<file path="src/rtl/div_pkg.sv">
// Shared types and helpers for the sequential restoring divider.
// Optional signed support is enabled with DIV_SIGNED_EN.
package div_pkg;

  typedef enum logic [1:0] {
    IDLE = 2'd0,
    CALC = 2'd1,
    FIX  = 2'd2,
    DONE = 2'd3
  } divState_e;

  // Quotient bit pattern returned for a zero divisor (all ones).
  localparam logic DIV_ZERO_Q_BIT = 1'b1;

  function automatic int clog2(input int value);
    int res;
    int v;
    res = 0;
    v = value - 1;
    while (v > 0) begin
      res++;
      v = v >> 1;
    end
    return res;
  endfunction

endpackage

</file>
<file path="src/rtl/div_if.sv">
// Start/Busy/Done handshake and operand/result bus of the sequential divider.
// IsSigned and Overflow exist only when DIV_SIGNED_EN is defined.
interface div_if #(parameter int WIDTH = 16);

  logic             Start;
  logic [WIDTH-1:0] A;
  logic [WIDTH-1:0] B;
  logic             Busy;
  logic             Done;
  logic [WIDTH-1:0] Quotient;
  logic [WIDTH-1:0] Remainder;
  logic             DivByZero;
`ifdef DIV_SIGNED_EN
  logic             IsSigned;
  logic             Overflow;

  modport master (output Start, A, B, IsSigned,
                  input  Busy, Done, Quotient, Remainder, DivByZero, Overflow);
  modport slave  (input  Start, A, B, IsSigned,
                  output Busy, Done, Quotient, Remainder, DivByZero, Overflow);
`else
  modport master (output Start, A, B,
                  input  Busy, Done, Quotient, Remainder, DivByZero);
  modport slave  (input  Start, A, B,
                  output Busy, Done, Quotient, Remainder, DivByZero);
`endif

endinterface

</file>
<file path="src/rtl/div_step.sv">
// One restoring-division step: shift {rem, dvd} left, trial-subtract, select.
// Unaffected by DIV_SIGNED_EN; always works on magnitudes.
module div_step #(
  parameter int WIDTH = 16
) (
  input  logic [WIDTH-1:0] rem,
  input  logic [WIDTH-1:0] dvd,
  input  logic [WIDTH-1:0] divisor,
  output logic [WIDTH-1:0] remNext,
  output logic [WIDTH-1:0] dvdNext
);

  logic [WIDTH:0] shifted;
  logic [WIDTH:0] trial;

  // rem < divisor is invariant, so WIDTH+1 bits hold the signed trial difference.
  assign shifted = {rem, dvd[WIDTH-1]};
  assign trial   = shifted - {1'b0, divisor};
  assign remNext = trial[WIDTH] ? shifted[WIDTH-1:0] : trial[WIDTH-1:0];
  assign dvdNext = {dvd[WIDTH-2:0], ~trial[WIDTH]};

endmodule

</file>
<file path="src/rtl/seq_divider.sv">
// Multi-cycle restoring divider, one quotient bit per clock, Start/Busy/Done handshake.
// Define DIV_SIGNED_EN to add two's-complement operation (IsSigned/Overflow).
//
// state | meaning
// IDLE  | waiting for Start; results held
// CALC  | WIDTH restoring steps, counter WIDTH-1..0
// FIX   | sign correction, results registered
// DONE  | one-cycle Done pulse, Busy low
module seq_divider
  import div_pkg::*;
#(
  parameter int WIDTH = 16
) (
  input logic Clk,
  input logic Rst_n,
  div_if.slave bus
);

  localparam int CW = clog2(WIDTH);
  localparam logic [1:0] ST_IDLE = IDLE;
  localparam logic [1:0] ST_CALC = CALC;
  localparam logic [1:0] ST_FIX  = FIX;
  localparam logic [1:0] ST_DONE = DONE;

  logic [1:0]       state;
  logic [CW-1:0]    cnt;
  logic [WIDTH-1:0] rem, dvd, divisor;
  logic [WIDTH-1:0] remNext, dvdNext;
  logic [WIDTH-1:0] magA, magB;
  logic [WIDTH-1:0] quotReg, remReg;
  logic             bZero, negQ, negR, dbzReg;
  logic             isSigned;

`ifdef DIV_SIGNED_EN
  logic ovf, ovfReg;
  assign isSigned     = bus.IsSigned;
  assign bus.Overflow = ovfReg;
`else
  assign isSigned = 1'b0;
`endif

  assign magA = (isSigned && bus.A[WIDTH-1]) ? -bus.A : bus.A;
  assign magB = (isSigned && bus.B[WIDTH-1]) ? -bus.B : bus.B;

  div_step #(.WIDTH(WIDTH)) u_step (
    .rem     (rem),
    .dvd     (dvd),
    .divisor (divisor),
    .remNext (remNext),
    .dvdNext (dvdNext)
  );

  always_ff @(posedge Clk or negedge Rst_n) begin
    if (!Rst_n) begin
      state   <= ST_IDLE;
      cnt     <= '0;
      rem     <= '0;
      dvd     <= '0;
      divisor <= '0;
      bZero   <= 1'b0;
      negQ    <= 1'b0;
      negR    <= 1'b0;
      quotReg <= '0;
      remReg  <= '0;
      dbzReg  <= 1'b0;
`ifdef DIV_SIGNED_EN
      ovf     <= 1'b0;
      ovfReg  <= 1'b0;
`endif
    end else begin
      case (state)
        ST_IDLE: begin
          if (bus.Start) begin
            rem     <= '0;
            divisor <= magB;
            bZero   <= (bus.B == '0);
            // Zero divisor keeps the raw dividend, which becomes the remainder.
            dvd     <= (bus.B == '0) ? bus.A : magA;
            negQ    <= isSigned && (bus.A[WIDTH-1] ^ bus.B[WIDTH-1]);
            negR    <= isSigned && bus.A[WIDTH-1];
            cnt     <= CW'(WIDTH - 1);
`ifdef DIV_SIGNED_EN
            ovf     <= isSigned && (bus.A == {1'b1, {(WIDTH-1){1'b0}}}) && (bus.B == '1);
`endif
            // Zero divisor skips CALC but still passes FIX, giving a two-edge latency.
            state   <= (bus.B == '0) ? ST_FIX : ST_CALC;
          end
        end
        ST_CALC: begin
          rem <= remNext;
          dvd <= dvdNext;
          if (cnt == '0) state <= ST_FIX;
          else           cnt   <= cnt - 1'b1;
        end
        ST_FIX: begin
          if (bZero) begin
            quotReg <= {WIDTH{DIV_ZERO_Q_BIT}};
            remReg  <= dvd;
            dbzReg  <= 1'b1;
`ifdef DIV_SIGNED_EN
            ovfReg  <= 1'b0;
`endif
          end else begin
            quotReg <= negQ ? -dvd : dvd;
            remReg  <= negR ? -rem : rem;
            dbzReg  <= 1'b0;
`ifdef DIV_SIGNED_EN
            ovfReg  <= ovf;
`endif
          end
          state <= ST_DONE;
        end
        ST_DONE: state <= ST_IDLE;
        default: state <= ST_IDLE;
      endcase
    end
  end

  assign bus.Busy      = (state == ST_CALC) || (state == ST_FIX);
  assign bus.Done      = (state == ST_DONE);
  assign bus.Quotient  = quotReg;
  assign bus.Remainder = remReg;
  assign bus.DivByZero = dbzReg;

endmodule

</file>
<file path="src/flat_wrapper.sv">
// flat-port wrapper written by rule: the top's interface ports become plain ports
module seq_divider_flat import div_pkg::*;
#(
  parameter int WIDTH = 16
)
  (Clk, Rst_n, bus_Start, bus_A, bus_B, bus_Busy, bus_Done, bus_Quotient, bus_Remainder, bus_DivByZero);
  div_if #(.WIDTH(WIDTH)) bus_i ();
  input logic Clk;
  input logic Rst_n;
  input wire logic [$bits(bus_i.Start)-1:0] bus_Start;
  input wire logic [$bits(bus_i.A)-1:0] bus_A;
  input wire logic [$bits(bus_i.B)-1:0] bus_B;
  output wire logic [$bits(bus_i.Busy)-1:0] bus_Busy;
  output wire logic [$bits(bus_i.Done)-1:0] bus_Done;
  output wire logic [$bits(bus_i.Quotient)-1:0] bus_Quotient;
  output wire logic [$bits(bus_i.Remainder)-1:0] bus_Remainder;
  output wire logic [$bits(bus_i.DivByZero)-1:0] bus_DivByZero;
  assign bus_i.Start = bus_Start;
  assign bus_i.A = bus_A;
  assign bus_i.B = bus_B;
  assign bus_Busy = bus_i.Busy;
  assign bus_Done = bus_i.Done;
  assign bus_Quotient = bus_i.Quotient;
  assign bus_Remainder = bus_i.Remainder;
  assign bus_DivByZero = bus_i.DivByZero;
  seq_divider #(.WIDTH(WIDTH)) u_core (.Clk(Clk), .Rst_n(Rst_n), .bus(bus_i));
endmodule
</file>
<file path="config.mk">
export PLATFORM = ihp-sg13g2
export DESIGN_NAME = seq_divider_flat
export DESIGN_NICKNAME = d
export VERILOG_FILES = /design/src/rtl/div_pkg.sv /design/src/rtl/div_if.sv /design/src/rtl/div_step.sv /design/src/rtl/seq_divider.sv /design/src/flat_wrapper.sv
export SDC_FILE = /design/constraint.sdc
export NUM_CORES = 1
export LEC_CHECK = 0
export BUFFER_PORTS_ARGS = -buffer_cell sg13g2_buf_2
export CAP_MARGIN = 20
export CORE_ASPECT_RATIO = 1.4
export CORE_MARGIN = 25
export CORE_UTILIZATION = 59
export DETAILED_ROUTE_END_ITERATION = 6
export PLACE_DENSITY = 0.83
export SLEW_MARGIN = 20
export SYNTH_ARGS = -nofsm -noshare
export SYNTH_HDL_FRONTEND = slang
export SYNTH_SLANG_ARGS = --single-unit
</file>
<file path="constraint.sdc">
create_clock -name Clk -period 2.4 [get_ports Clk]
set_input_delay 0.36 -clock Clk [delete_from_list [all_inputs] [get_ports Clk]]
set_output_delay 0.36 -clock Clk [all_outputs]
set_load 0.005 [all_outputs]
</file>
<file path="ihp-sg13g2_excerpts/config.mk">
# From ihp-sg13g2/config.mk (excerpt)
# The design's config.mk overrides what is set with ?=.
export DONT_USE_CELLS += \
sg13g2_lgcp_1 \
sg13g2_sighold \
sg13g2_slgcp_1 \
sg13g2_dfrbp_2
export CORE_MARGIN ?= 17.5
export PLACE_DENSITY ?= 0.65
export MIN_ROUTING_LAYER    ?= Metal2
export MAX_ROUTING_LAYER    ?= Metal5
</file>
<file path="ihp-sg13g2_excerpts/tech.lef">
# From ihp-sg13g2/lef/sg13g2_tech.lef (excerpt)
LAYER Metal1
  TYPE ROUTING ;
  DIRECTION HORIZONTAL ;
  PITCH 0.42 ;
  WIDTH 0.16 ;
END Metal1
LAYER Metal2
  TYPE ROUTING ;
  DIRECTION VERTICAL ;
  PITCH 0.48 ;
  WIDTH 0.20 ;
END Metal2
LAYER Metal3
  TYPE ROUTING ;
  DIRECTION HORIZONTAL ;
  PITCH 0.42 ;
  WIDTH 0.20 ;
END Metal3
LAYER Metal4
  TYPE ROUTING ;
  DIRECTION VERTICAL ;
  PITCH 0.48 ;
  WIDTH 0.20 ;
END Metal4
LAYER Metal5
  TYPE ROUTING ;
  DIRECTION HORIZONTAL ;
  PITCH 0.42 ;
  WIDTH 0.20 ;
END Metal5
# From ihp-sg13g2/lef/sg13g2_stdcell.lef (excerpt)
SITE CoreSite
  CLASS CORE ;
  SIZE 0.48 BY 3.78 ;
END CoreSite
</file>
<file path="ihp-sg13g2_excerpts/setRC.tcl">
# From ihp-sg13g2/setRC.tcl (excerpt)
# Resistance in kohm and capacitance in pF, per um of wire. Final timing uses extracted values instead.
set_layer_rc -layer Metal2 -resistance 2.53519E-03 -capacitance 1.69121E-04
set_layer_rc -layer Metal3 -resistance 1.54329E-03 -capacitance 1.82832E-04
set_layer_rc -layer Metal4 -resistance 6.31424E-04 -capacitance 1.66454E-04
set_layer_rc -layer Metal5 -resistance 6.84051E-04 -capacitance 8.57431E-05
set_wire_rc -signal -resistance 2.07259E-03 -capacitance 1.73072E-04
set_wire_rc -clock -resistance 2.48603E-03 -capacitance 1.44812E-04
</file>
<file path="ihp-sg13g2_excerpts/cells.lib">
/* An excerpt, not the whole library; the values are those that the flow read. It holds, for a
   selection of cell families, the type with the most instances after synthesis of run 1. Some cells
   of the worst setup path after synthesis of run 1 are included. Delay tables are given for some
   arcs of that path, cut to the rows and columns near its slews and loads. Of an arc's conditions,
   only those that set its delay on the path are kept. Other cells, attributes and tables are
   omitted. */
/* ihp-sg13g2/lib/sg13g2_stdcell_typ_1p20V_25C.lib */
library (sg13g2_stdcell_typ_1p20V_25C) {
  delay_model : table_lookup;
  capacitive_load_unit (1,pf);
  leakage_power_unit : "1pW";
  time_unit : "1ns";
  voltage_unit : "1V";
  nom_temperature : 25;
  nom_voltage : 1.2;
  operating_conditions (sg13g2_stdcell_typ_1p20V_25C) {
    process : 1;
    temperature : 25;
    voltage : 1.2;
  }
  lu_table_template (TIMING_DELAY_7x7ds1) {
    variable_1 : input_net_transition;
    variable_2 : total_output_net_capacitance;
  }
  cell (sg13g2_a21oi_1) {
    area : 9.072;
    cell_leakage_power : 114.477;
    pin (Y) {
      direction : "output";
      function : "!((A1*A2)+B1)";
      timing () {
        related_pin : "B1";
        timing_sense : negative_unate;
        timing_type : combinational;
        when : "(A1 * !A2)";
        cell_fall (TIMING_DELAY_7x7ds1) {
          index_1 ("0.0186, 0.0966");
          index_2 ("0.001, 0.0234, 0.039");
          values ( \
            "0.0222611, 0.0743531, 0.10908", \
            "0.0440485, 0.120523, 0.158282" \
          );
        }
      }
    }
    pin (A1) {
      direction : "input";
      capacitance : 0.00301392;
      rise_capacitance : 0.00298592;
      fall_capacitance : 0.00304192;
    }
    pin (A2) {
      direction : "input";
      capacitance : 0.00304949;
      rise_capacitance : 0.00309582;
      fall_capacitance : 0.00300316;
    }
    pin (B1) {
      direction : "input";
      capacitance : 0.00287829;
      rise_capacitance : 0.0029488;
      fall_capacitance : 0.00280779;
    }
  }
  cell (sg13g2_buf_8) {
    area : 23.5872;
    pin (X) {
      direction : "output";
      function : "A";
      timing () {
        related_pin : "A";
        timing_sense : positive_unate;
        timing_type : combinational;
        cell_fall (TIMING_DELAY_7x7ds1) {
          index_1 ("0.0186, 0.0966, 0.174");
          index_2 ("0.001, 0.1872");
          values ( \
            "0.0630408, 0.128584", \
            "0.100198, 0.166951", \
            "0.124937, 0.193854" \
          );
        }
      }
    }
    pin (A) {
      direction : "input";
      capacitance : 0.00856578;
      rise_capacitance : 0.00870885;
      fall_capacitance : 0.00842272;
    }
  }
  cell (sg13g2_dfrbpq_1) {
    area : 48.9888;
    cell_leakage_power : 510.516;
    pin (Q) {
      direction : "output";
      function : "IQ";
      timing () {
        related_pin : "CLK";
        timing_sense : non_unate;
        timing_type : rising_edge;
        cell_fall (TIMING_DELAY_7x7ds1) {
          index_1 ("0.0186, 0.0966");
          index_2 ("0.001, 0.0234");
          values ( \
            "0.154285, 0.209118", \
            "0.191894, 0.246853" \
          );
        }
      }
    }
    pin (CLK) {
      direction : "input";
      capacitance : 0.00276968;
      rise_capacitance : 0.00296935;
      fall_capacitance : 0.00253673;
    }
    pin (D) {
      direction : "input";
      capacitance : 0.00141962;
      rise_capacitance : 0.00140953;
      fall_capacitance : 0.00142972;
    }
    pin (RESET_B) {
      direction : "input";
      capacitance : 0.00508666;
      rise_capacitance : 0.00509659;
      fall_capacitance : 0.00507838;
    }
    ff (IQ,IQN) {
      clear : "RESET_B'";
      clocked_on : "CLK";
      next_state : "D";
    }
  }
  cell (sg13g2_inv_1) {
    area : 5.4432;
    cell_leakage_power : 63.0032;
    pin (Y) {
      direction : "output";
      function : "!(A)";
    }
    pin (A) {
      direction : "input";
      capacitance : 0.00286745;
      rise_capacitance : 0.0029192;
      fall_capacitance : 0.00281571;
    }
  }
  cell (sg13g2_nand2_1) {
    area : 7.2576;
    cell_leakage_power : 81.2456;
    pin (Y) {
      direction : "output";
      function : "!(A*B)";
    }
    pin (A) {
      direction : "input";
      capacitance : 0.00288593;
      rise_capacitance : 0.00292764;
      fall_capacitance : 0.00284422;
    }
    pin (B) {
      direction : "input";
      capacitance : 0.00297812;
      rise_capacitance : 0.00309603;
      fall_capacitance : 0.0028602;
    }
  }
  cell (sg13g2_nand4_1) {
    area : 10.8864;
    pin (Y) {
      direction : "output";
      function : "!(A*B*C*D)";
      timing () {
        related_pin : "B";
        timing_sense : negative_unate;
        timing_type : combinational;
        cell_rise (TIMING_DELAY_7x7ds1) {
          index_1 ("0.0186, 0.0966, 0.174");
          index_2 ("0.001, 0.0234");
          values ( \
            "0.0312434, 0.0946567", \
            "0.059887, 0.138172", \
            "0.0758231, 0.173476" \
          );
        }
      }
    }
    pin (A) {
      direction : "input";
      capacitance : 0.00287103;
      rise_capacitance : 0.00290247;
      fall_capacitance : 0.00283958;
    }
    pin (B) {
      direction : "input";
      capacitance : 0.00301034;
      rise_capacitance : 0.00310698;
      fall_capacitance : 0.00291369;
    }
    pin (C) {
      direction : "input";
      capacitance : 0.00302907;
      rise_capacitance : 0.00313842;
      fall_capacitance : 0.00291972;
    }
    pin (D) {
      direction : "input";
      capacitance : 0.00299934;
      rise_capacitance : 0.00312127;
      fall_capacitance : 0.00287742;
    }
  }
  cell (sg13g2_o21ai_1) {
    area : 9.072;
    cell_leakage_power : 126.64;
    pin (Y) {
      direction : "output";
      function : "!((A1+A2)*B1)";
    }
    pin (A1) {
      direction : "input";
      capacitance : 0.00337155;
      rise_capacitance : 0.00346418;
      fall_capacitance : 0.00327892;
    }
    pin (A2) {
      direction : "input";
      capacitance : 0.0033406;
      rise_capacitance : 0.00352754;
      fall_capacitance : 0.00315366;
    }
    pin (B1) {
      direction : "input";
      capacitance : 0.00320963;
      rise_capacitance : 0.00329962;
      fall_capacitance : 0.00311964;
    }
  }
}
</file>
# Use of the excerpt's cells after synthesis of run 1
[synth_cell_usage]
columns = ["cell", "count", "total_area_um2"]
rows = [
  ["dfrbpq_1", 88, 4311.0],
  ["a21oi_1", 66, 598.8],
  ["nand2_1", 65, 471.7],
  ["o21ai_1", 56, 508.0],
  ["inv_1", 40, 217.7],
  ["nand4_1", 16, 174.2],
  ["buf_8", 5, 117.9],
  ["types not in the excerpt (27)", 276, 2937.2],
  ["total", 612, 9336.6],
]

# Cell delays on the worst setup path before layout of run 1
# No wires, ideal clock.
[synth_path_start]
path_type = "register to register"
launch_clock_arrival_ns = 0.0000
[synth_arcs]
columns = ["cell", "arc", "edge_in_out", "in_slew_ns", "output_load_pF", "cell_delay_ns"]
rows = [
  ["dfrbpq_1", "CLK->Q", "rise->fall", 0.0000, 0.0036, 0.1515],
  ["buf_4", "A->X", "fall->fall", 0.0218, 0.0296, 0.0838],
  ["xor2_1", "A->X", "fall->fall", 0.0373, 0.0091, 0.1168],
  ["nor4_1", "B->Y", "fall->rise", 0.0759, 0.0066, 0.1961],
  ["nand4_1", "D->Y", "rise->fall", 0.1754, 0.0029, 0.1426],
  ["a22oi_1", "B1->Y", "fall->rise", 0.0844, 0.0030, 0.0947],
  ["a21oi_1", "B1->Y", "rise->fall", 0.0740, 0.0087, 0.0617],
  ["nand4_1", "B->Y", "fall->rise", 0.0793, 0.0031, 0.0606],
  ["nand3_1", "B->Y", "rise->fall", 0.0456, 0.0108, 0.1225],
  ["o21ai_1", "B1->Y", "fall->rise", 0.1141, 0.0031, 0.0625],
  ["nand3_1", "B->Y", "rise->fall", 0.0692, 0.0084, 0.1168],
  ["buf_8", "A->X", "fall->fall", 0.0969, 0.0471, 0.1168],
  ["buf_16", "A->X", "fall->fall", 0.0353, 0.0258, 0.0755],
  ["or4_1", "C->X", "fall->fall", 0.0214, 0.0029, 0.1746],
  ["nand4_1", "B->Y", "fall->rise", 0.0418, 0.0014, 0.0410],
]
[synth_path_end]
arrival_time_ns = 1.6177
required_time_ns = 2.2785
slack_ns = 0.6608

==> results of run 1 <==
## synth_stat cells
cell      instances  share of area, %
a21o_1            4              0.54
a21oi_1          66               6.4
a21oi_2           1              0.16
a221oi_1          4              0.62
a22oi_1           9               1.0
and2_1           18               1.7
and3_1            2              0.27
buf_1            29               2.3
buf_16            1              0.49
buf_2             5              0.49
buf_4            11               1.7
buf_8             5               1.3
dfrbpq_1         88                46
inv_1            40               2.3
mux2_1           17               3.3
mux2_2            2              0.43
nand2_1          65               5.1
nand2b_1         14               1.4
nand3_1          34               3.3
nand3b_1          4              0.54
nand4_1          16               1.9
nor2_1           38               3.0
nor2b_1          13               1.3
nor2b_2           2              0.27
nor3_1           26               2.5
nor4_1            7              0.82
o21ai_1          56               5.4
or2_1             2              0.19
or2_2             1              0.12
or3_2             2              0.31
or4_1             9               1.4
or4_2             4              0.70
xnor2_1           9               1.4
xor2_1            8               1.2
## per-stage QoR
stage | cell area, µm² | worst slack (ns) | util [%]
after floorplan | 9337 | 0.6608 | -
after global placement | 9858 | 0.4249 | 64.99
after detailed placement | 9858 | 0.2929 | 64.99
after CTS | 10650 | 0.2858 | 70.22
after global routing | 10650 | 0.04350 | 70.22
final | 10650 | 0.2369 | 70.22
## power groups by stage
stage | Clock, W | Sequential, W | Combinational (W)
6_report | 0.00147 | 0.00328 | 0.00246
5_1_grt | 0.00154 | 0.00335 | 0.00274
4_1_cts | 0.00149 | 0.00328 | 0.00245
3_5_place_dp | 0 | 0.00329 | 0.00243
3_3_place_gp | 0 | 0.00325 | 0.00233
2_1_floorplan | 0 | 0.00312 | 0.00201
## metal layers
metal	share of wire [%]	track usage, %	vias up
Metal5	0	0	-
Metal2	52	21.20	2134
Metal3	43	11.85	174
Metal1	-	-	2381
Metal4	4.7	0.1759	0
## worst min-delay path by stage
stage	cells after the start	end
after detailed placement	2	u_core.bus.Remainder[10]
after global placement	2	u_core.bus.Remainder[12]
final	2	u_core.divisor[8]
after CTS	2	u_core.divisor[9]
after global routing	2	u_core.divisor[9]
after floorplan	2	u_core.bus.Remainder[9]
## registers in the layout (all words and copies together), names as in the netlist
signal / count
u_core.bus.Quotient: 16
u_core.bus.Remainder: 16
u_core.divisor: 16
u_core.dvd: 16
u_core.rem: 16
u_core.cnt: 4
u_core.state: 2
u_core.bZero: 1
u_core.bus.DivByZero: 1
## final cells by class
| class | count | area (µm²) |
|---|---|---|
| inverter | 40 | 217.7 |
| fill | 730 | 4518 |
| sequential | 88 | 4311 |
| timing repair buffer | 133 | 1100 |
| clock inverter | 8 | 43.55 |
| clock buffer | 17 | 749.3 |
| multi-input combinational | 433 | 4229 |
## placed cells by master, fill, tap and decap left out
master / Yosys / final
nand2b_1: 14 / 14
or4_2: 4 / 4
a21o_1: 4 / 4
a22oi_1: 9 / 9
buf_2: 5 / 70
mux2_1: 17 / 17
a21oi_2: 1 / 1
or2_1: 2 / 2
nor2_1: 38 / 38
or3_2: 2 / 2
and3_1: 2 / 2
buf_16: 1 / 16
nor3_1: 26 / 26
dfrbpq_1: 88 / 88
and2_1: 18 / 18
mux2_2: 2 / 2
buf_1: 29 / 62
o21ai_1: 56 / 56
xor2_1: 8 / 8
nand4_1: 16 / 16
buf_4: 11 / 1
nor2b_1: 13 / 13
or4_1: 9 / 9
or2_2: 1 / 1
nand2_1: 65 / 65
a21oi_1: 66 / 66
nor2b_2: 2 / 2
nor4_1: 7 / 7
inv_1: 40 / 48
xnor2_1: 9 / 9
nand3b_1: 4 / 4
a221oi_1: 4 / 4
nand3_1: 34 / 34
buf_8: 5 / 1
## kinds of logic (layout without fill, tap and decap cells)
kind of cell / Yosys count / count (layout) / synth area share (%)
multiplexers: 19 / 19 / 3.731
AO/OA/AOI/OAI: 140 / 140 / 14.22
XOR/XNOR: 17 / 17 / 2.643
flip-flops: 88 / 88 / 46.17
buffers and inverters: 91 / 198 / 8.531
AND/OR/NAND/NOR: 257 / 257 / 24.70
## worst max-delay path: stages (launching register included)
cell	delay [ns]
dfrbpq_1	0.25
nor2b_2	0.16
o21ai_1	0.15
o21ai_1	0.13
nand3b_1	0.20
o21ai_1	0.13
nand4_1	0.14
nand3_1	0.11
a21o_1	0.09
nand3_1	0.21
buf_1	0.20
or4_1	0.22
nand4_1	0.05
==> flow_summary.json, run 1 <==
{
  "status": "complete, but fails checks",
  "violations": "max-fanout violations",
  "power.switching_w": 0.002241,
  "power_density_mw_per_mm2": 676.6,
  "p_total_w": 0.007207,
  "routed-wl-metal3_um": 7786,
  "ys_warn_count": 1,
  "clk_pin_slew_worst_paths_ns": 0.03,
  "die_area_mm2": 0.03108,
  "ios": 70,
  "timing.max_cap.violations": 0,
  "placedCellCount": 694,
  "antenna_found_initial": 0,
  "h-tree-depth": 4,
  "finalNonFillerCells": 719,
  "first_iter_violations": 362,
  "r2r_end": "u_core.rem[10]",
  "cts_tree": "done",
  "core_area_mm2": 0.01517,
  "fp-row-count": 38,
  "period_share_pct": 90.13,
  "hp-start": "bus_B[8]",
  "tapCellCount": 0,
  "cts_root_buf": "buf_8",
  "first_pass_iters": 4,
  "initial_utilization_pct": 61.56,
  "fin_tns_setup_ns": 0,
  "period_needed_ns": 2.163,
  "p_comb_share_pct": 34.1,
  "hpwl_um": 14280,
  "crit_end": "u_core.rem[10]",
  "num-nets-final": 748,
  "grt.total_usage_pct": 8.045,
  "metal2_length_um": 9452,
  "p_clk_share_pct": 20.5,
  "routedWlPerCell_um": 25.15,
  "critPathKind": "reg -> reg",
  "yosysSeqAreaShare_pct": 46.17,
  "peakVddDrop_mv": 9.655,
  "synthToLayoutAreaGrowth_pct": 14.07,
  "reg2reg_setup_slack_ns": 0.24,
  "ff2ff_path_depth": 12,
  "seqPwrFrac_pct": 45.5,
  "grt_setup_unrepaired": "no",
  "syn_nets": 647,
  "grt_max_degree": 17,
  "n_antenna_cell": 0,
  "clk_latency_ns": 0.30,
  "cp.arrival_ns": 2.34,
  "leakage_nw": 351.6,
  "p_int_w": 0.004966,
  "die_y_um": 198.8,
  "wl_metal4_um": 841,
  "cts_resized": 0,
  "path_max_fanout": 8,
  "grt_pass1_wl_um": 28610,
  "drive_above_1_share_pct": 13.91,
  "gp_congestion": 0.5263,
  "worstSetupStartpoint": "u_core.divisor[5]",
  "ant_nets": 0,
  "numCtsBuffers": 17,
  "globalRoute.totalOverflow": 0,
  "r2r_start": "u_core.divisor[5]",
  "finalHoldWorstSlack_ns": 0.2625,
  "die_x_um": 156.3,
  "ys_ff_latch": 88,
  "via_per_inst": 6.522,
  "syn_avg_cell_area_um2": 15.26,
  "switching_share_pct": 31.09,
  "drv_fanout": 1,
  "cts_setup_buffers": 0,
  "cp_data_required_time_ns": 2.57,
  "worst_pin_slew_ns": 0.4291,
  "grt_pass1_vias": 4503,
  "syn_inst": 612,
  "vias": 4689,
  "port_buffers": 69,
  "min-delay-path-class": "in -> reg",
  "clockBufferDepth": 2,
  "max_slew_margin_pct": 82.89,
  "routed_wl_um": 18080,
  "hold_viol_final": 0,
  "route.detailed.drc": 0,
  "synth_area_mm2": 0.009337,
  "critPathLaunchType": "flip-flop",
  "ys_types": 34,
  "numClockSinks": 88,
  "endpoint_kind": "flip-flop",
  "cts_hold_buf": 0,
  "slew_violations": 0,
  "fin_worst_skew_ns": 0.004625,
  "setup_viol": 0,
  "fmaxAchievable_mhz": 462.3
}
Note: power is estimated with default switching activity, not from simulation.
==> inputs of run 2 (changes only) <==
- PLACE_DENSITY: 0.83 -> 0.8
- SLEW_MARGIN: 20 -> 10
- TNS_END_PERCENT: default -> 20
==> flow_summary.json, run 2 (same netlist as run 1, synthesis figures left out) <==
{
  "antenna_found_initial": 0,
  "placedCellCount": 693,
  "mostFrequentLayoutCell": "dfrbpq_1",
  "cp_top_family": "simple AND/OR/NAND/NOR gates",
  "die_x_um": 156.3,
  "grt.total_usage_pct": 8.254,
  "tapCellCount": 0,
  "port_buffers": 69,
  "ant_nets": 0,
  "setup_viol": 0,
  "min_path_cells": 3,
  "first_pass_iters": 5,
  "hold_viol_final": 0,
  "route.detailed.drc": 0,
  "grt_setup_unrepaired": "no",
  "wl_metal4_um": 778,
  "fin_tns_setup_ns": 0,
  "period_needed_ns": 2.127,
  "routed_wl_um": 18300,
  "die_area_mm2": 0.03108,
  "violations": "max-fanout violations",
  "peakVddDrop_mv": 9.282,
  "hp-start": "bus_A[9]",
  "metal2_length_um": 9746,
  "clockBufferDepth": 2,
  "n_antenna_cell": 0,
  "routedWlPerCell_um": 25.49,
  "layout_common_cells": "dfrbpq_1 (88), buf_2 (71), a21oi_1 (66)",
  "h-tree-depth": 4,
  "top_layer_used": "Metal5",
  "num-fill-cells": 735,
  "critPathKind": "reg -> reg",
  "numClockSinks": 88,
  "grt_pass1_vias": 4423,
  "first_iter_violations": 370,
  "drive_above_1_share_pct": 13.93,
  "crit_path_frequent_cell": "nand4_1",
  "finalNonFillerCells": 718,
  "clk_pin_slew_worst_paths_ns": 0.03,
  "gp_congestion": 0.5303,
  "critPathLaunchType": "flip-flop",
  "path_max_fanout": 8,
  "crit_slowest_cell": "a221oi_1",
  "synthToLayoutAreaGrowth_pct": 13.93,
  "power_density_mw_per_mm2": 674.9,
  "clk_latency_ns": 0.31,
  "endpoint_kind": "flip-flop",
  "grt_max_degree": 17,
  "reg2reg_setup_slack_ns": 0.27,
  "initial_utilization_pct": 61.56,
  "cp_num_buf_inv": 3,
  "max_slew_margin_pct": 82.29,
  "routed-wl-metal3_um": 7759,
  "r2r_start": "u_core.rem[6]",
  "min-delay-path-class": "in -> reg",
  "max_stage_delay_ns": 0.29,
  "fmaxAchievable_mhz": 470.1,
  "numCtsBuffers": 17,
  "cp.arrival_ns": 2.29,
  "hpwl_um": 14270,
  "grt_pass1_wl_um": 29170,
  "cts_tree": "done",
  "via_per_inst": 6.475,
  "cp_data_required_time_ns": 2.57,
  "fp-row-count": 38,
  "core_area_mm2": 0.01517,
  "die_y_um": 198.8,
  "leakage_nw": 349.1,
  "period_share_pct": 88.64,
  "status": "complete, but fails checks",
  "cts_setup_buffers": 0,
  "ios": 70,
  "timing.max_cap.violations": 0,
  "r2r_end": "u_core.rem[4]",
  "num-nets-final": 747,
  "cts_resized": 0,
  "globalRoute.totalOverflow": 0,
  "drv_fanout": 1,
  "fin_worst_skew_ns": 0.02037,
  "cts_hold_buf": 0,
  "finalHoldWorstSlack_ns": 0.2619,
  "ff2ff_path_depth": 13,
  "slew_violations": 0,
  "cts_root_buf": "buf_8",
  "vias": 4649,
  "min_to": "u_core.dvd[9]",
  "path_cells": "inv_1 -> a221oi_1 -> nand4_1 -> a22oi_1 -> a21oi_1 -> nand4_1 -> nand3_1 -> o21ai_1 -> nand3_1 -> buf_1 -> buf_1 -> or4_2 -> nand4_1",
  "worst_pin_slew_ns": 0.4440
}
## run 2: worst max-delay path by stage
| stage | to | from | depth (start not counted) | slack, ns |
|---|---|---|---|---|
| 5_1_grt | u_core.rem[4] | u_core.rem[9] | 13 | 0.09 |
| 4_1_cts | u_core.rem[4] | u_core.rem[3] | 13 | 0.32 |
| 6_report | u_core.rem[4] | u_core.rem[6] | 13 | 0.27 |
| 3_5_place_dp | u_core.rem[4] | u_core.dvd[15] | 13 | 0.33 |
| 2_1_floorplan | u_core.rem[10] | u_core.divisor[11] | 14 | 0.66 |
| 3_3_place_gp | u_core.rem[2] | u_core.dvd[15] | 13 | 0.41 |
## run 2: worst reg2reg max path, stage by stage (launching register included)
cell,delay (ns)
dfrbpq_1,0.24
inv_1,0.12
a221oi_1,0.29
nand4_1,0.17
a22oi_1,0.11
a21oi_1,0.08
nand4_1,0.07
nand3_1,0.15
o21ai_1,0.08
nand3_1,0.11
buf_1,0.14
buf_1,0.16
or4_2,0.25
nand4_1,0.06
## run 2: layer usage
| metal | up-vias | global-route usage, % |
|---|---|---|
| Metal1 | 2380 | - |
| Metal2 | 2106 | 22.43 |
| Metal3 | 158 | 11.75 |
| Metal4 | 5 | 0.02932 |
| Metal5 | - | 0 |
## run 2: cell type report
| type | instances | area (µm²) | area share [%] |
|---|---|---|---|
| flip-flops and latches | 88 | 4311 | 40.53 |
| multi-input cells | 433 | 4229 | 39.76 |
| repair buffers | 132 | 1087 | 10.22 |
| inverters | 40 | 217.7 | 2.047 |
| clock buffers | 17 | 749.3 | 7.044 |
| clock inverters | 8 | 43.55 | 0.4093 |
## run 2: power by group
group / total, W / switching [W] / internal, W
combinational: 0.00244 / 0.00139 / 0.00106
clock: 0.00147 / 0.000458 / 0.00101
sequential: 0.00327 / 0.000378 / 0.00290
## run 2: per-stage QoR
step	power (W)	cell area (µm²)	setup WS (ns)	util, %
final	0.007180	10640	0.2727	70.13
after global routing	0.007641	10640	0.08619	70.13
after CTS	0.007201	10640	0.3183	70.13
after detailed placement	0.005701	9845	0.3280	64.90
after global placement	0.005584	9845	0.4065	64.90
after floorplan	0.005129	9337	0.6608	-
==> inputs of run 3 (changes only) <==
==> constraint.sdc (replaced) <==
create_clock -name Clk -period 2.4 [get_ports Clk]
set_input_delay 0.48 -clock Clk [delete_from_list [all_inputs] [get_ports Clk]]
set_output_delay 0.48 -clock Clk [all_outputs]
set_load 0.05 [all_outputs]
==> flow_summary.json, run 3 (same netlist as run 1, synthesis figures left out) <==
{
  "via_per_inst": 6.441,
  "fp-row-count": 38,
  "cp.arrival_ns": 2.34,
  "cts_tree": "done",
  "num-nets-final": 746,
  "n_antenna_cell": 0,
  "violations": "max-fanout violations",
  "die_y_um": 198.8,
  "die_area_mm2": 0.03108,
  "ios": 70,
  "endpoint_kind": "flip-flop",
  "critPathLaunchType": "flip-flop",
  "numCtsBuffers": 17,
  "cts_resized": 0,
  "core_area_mm2": 0.01517,
  "ant_nets": 0,
  "cts_root_buf": "buf_8",
  "peakVddDrop_mv": 6.795,
  "min-delay-path-class": "reg -> reg",
  "placed_area_mm2": 0.009838,
  "design_area_mm2": 0.01063,
  "route.detailed.drc": 0,
  "die_x_um": 156.3,
  "grt_max_degree": 17,
  "period_needed_ns": 2.171,
  "crit_slowest_cell": "dfrbpq_1",
  "drive_above_1_share_pct": 13.95,
  "path_max_fanout": 7,
  "max_stage_delay_ns": 0.25,
  "fin_tns_setup_ns": 0,
  "tapCellCount": 0,
  "critPathKind": "reg -> reg",
  "grt.total_usage_pct": 8.129,
  "clk_latency_ns": 0.30,
  "hpwl_um": 14300,
  "antenna_found_initial": 0,
  "drv_fanout": 1,
  "status": "complete, but fails checks",
  "hold_viol_final": 0,
  "slew_violations": 0,
  "finalNonFillerCells": 717,
  "first_pass_iters": 4,
  "synthToLayoutAreaGrowth_pct": 13.86,
  "routedWlPerCell_um": 25.15,
  "gp_congestion": 0.5338,
  "max_slew_margin_pct": 81.54,
  "port_buffers": 69,
  "grt_setup_unrepaired": "no",
  "h-tree-depth": 4,
  "routed_wl_um": 18030,
  "cts_hold_buf": 0,
  "path_cells": "nand2b_1 -> a221oi_1 -> or4_2 -> a22oi_1 -> a21oi_1 -> nand4_1 -> nand3_1 -> a21o_1 -> nand3_1 -> buf_1 -> or4_2 -> nand4_1",
  "finalWorstSetupSlack_ns": 0.2290,
  "worst_pin_slew_ns": 0.4628,
  "fin_worst_skew_ns": 0.01279,
  "placedCellCount": 692,
  "mostFrequentLayoutCell": "dfrbpq_1",
  "vias": 4618,
  "grt_pass1_vias": 4487,
  "numClockSinks": 88,
  "finalHoldWorstSlack_ns": 0.2830,
  "power_density_mw_per_mm2": 711.8,
  "post-place-ws_ns": 0.2833,
  "timing.max_cap.violations": 0,
  "globalRoute.totalOverflow": 0,
  "layout_common_cells": "dfrbpq_1 (88), buf_2 (71), a21oi_1 (66)",
  "fmaxAchievable_mhz": 460.6,
  "clk_pin_slew_worst_paths_ns": 0.03,
  "first_iter_violations": 386,
  "leakage_nw": 352.5,
  "cp_data_required_time_ns": 2.57,
  "setup_viol": 0,
  "initial_utilization_pct": 61.56,
  "grt_pass1_wl_um": 28550,
  "period_share_pct": 90.46,
  "cts_setup_buffers": 0,
  "clockBufferDepth": 2
}
run 3: routing by layer:
layer	global-route usage (%)	vias to the layer above	part of all wire, %	routed length (µm)
Metal1	-	2377	-	-
Metal2	21.50	2060	53	9499
Metal3	11.99	179	42	7657
Metal4	0.07329	2	4.8	860
Metal5	0	-	0.083	15
run 3: path summary, 6_finish.rpt:
kind,startpoint,end,slack (ns),cells after the start
min,u_core.bus.Remainder[11],u_core.bus.Remainder[11],0.28,2
max,u_core.dvd[15],u_core.rem[2],0.23,12
min in group asynchronous,Rst_n,u_core.cnt[0],0.44,1
max in group asynchronous,Rst_n,u_core.divisor[0],1.25,4
min reg2reg,u_core.bus.Remainder[11],u_core.bus.Remainder[11],0.28,2
max reg2reg,u_core.dvd[15],u_core.rem[2],0.23,12
run 3: critical path, delay by kind of cell, from the launching register on:
| family | cells | cell delay (ns) |
|---|---|---|
| AOI/OAI and AO/OA | 4 | 0.54 |
| buffers and inverters | 1 | 0.19 |
| DFF | 1 | 0.25 |
| and+or+nand+nor | 7 | 1.08 |
run 3: final cells by class:
cell class | count | area [µm²]
clock inverters | 8 | 43.55
clock buffers | 17 | 749.3
inverters | 40 | 217.7
repair buffers | 131 | 1080
flip-flops and latches | 88 | 4311
fillers | 729 | 4538
multi-input cells | 433 | 4229
run 3: per-stage QoR:
step,util [%],total power [W]
finish,70.08,0.007567
CTS,70.08,0.007589
detailed placement,64.86,0.006103
floorplan,-,0.005535
global route,70.08,0.008017
global placement,64.86,0.005978
run 3: where the power goes:
part / switching (W) / internal, W
clock: 0.000452 / 0.00101
combinational: 0.00178 / 0.00106
sequential: 0.000374 / 0.00290
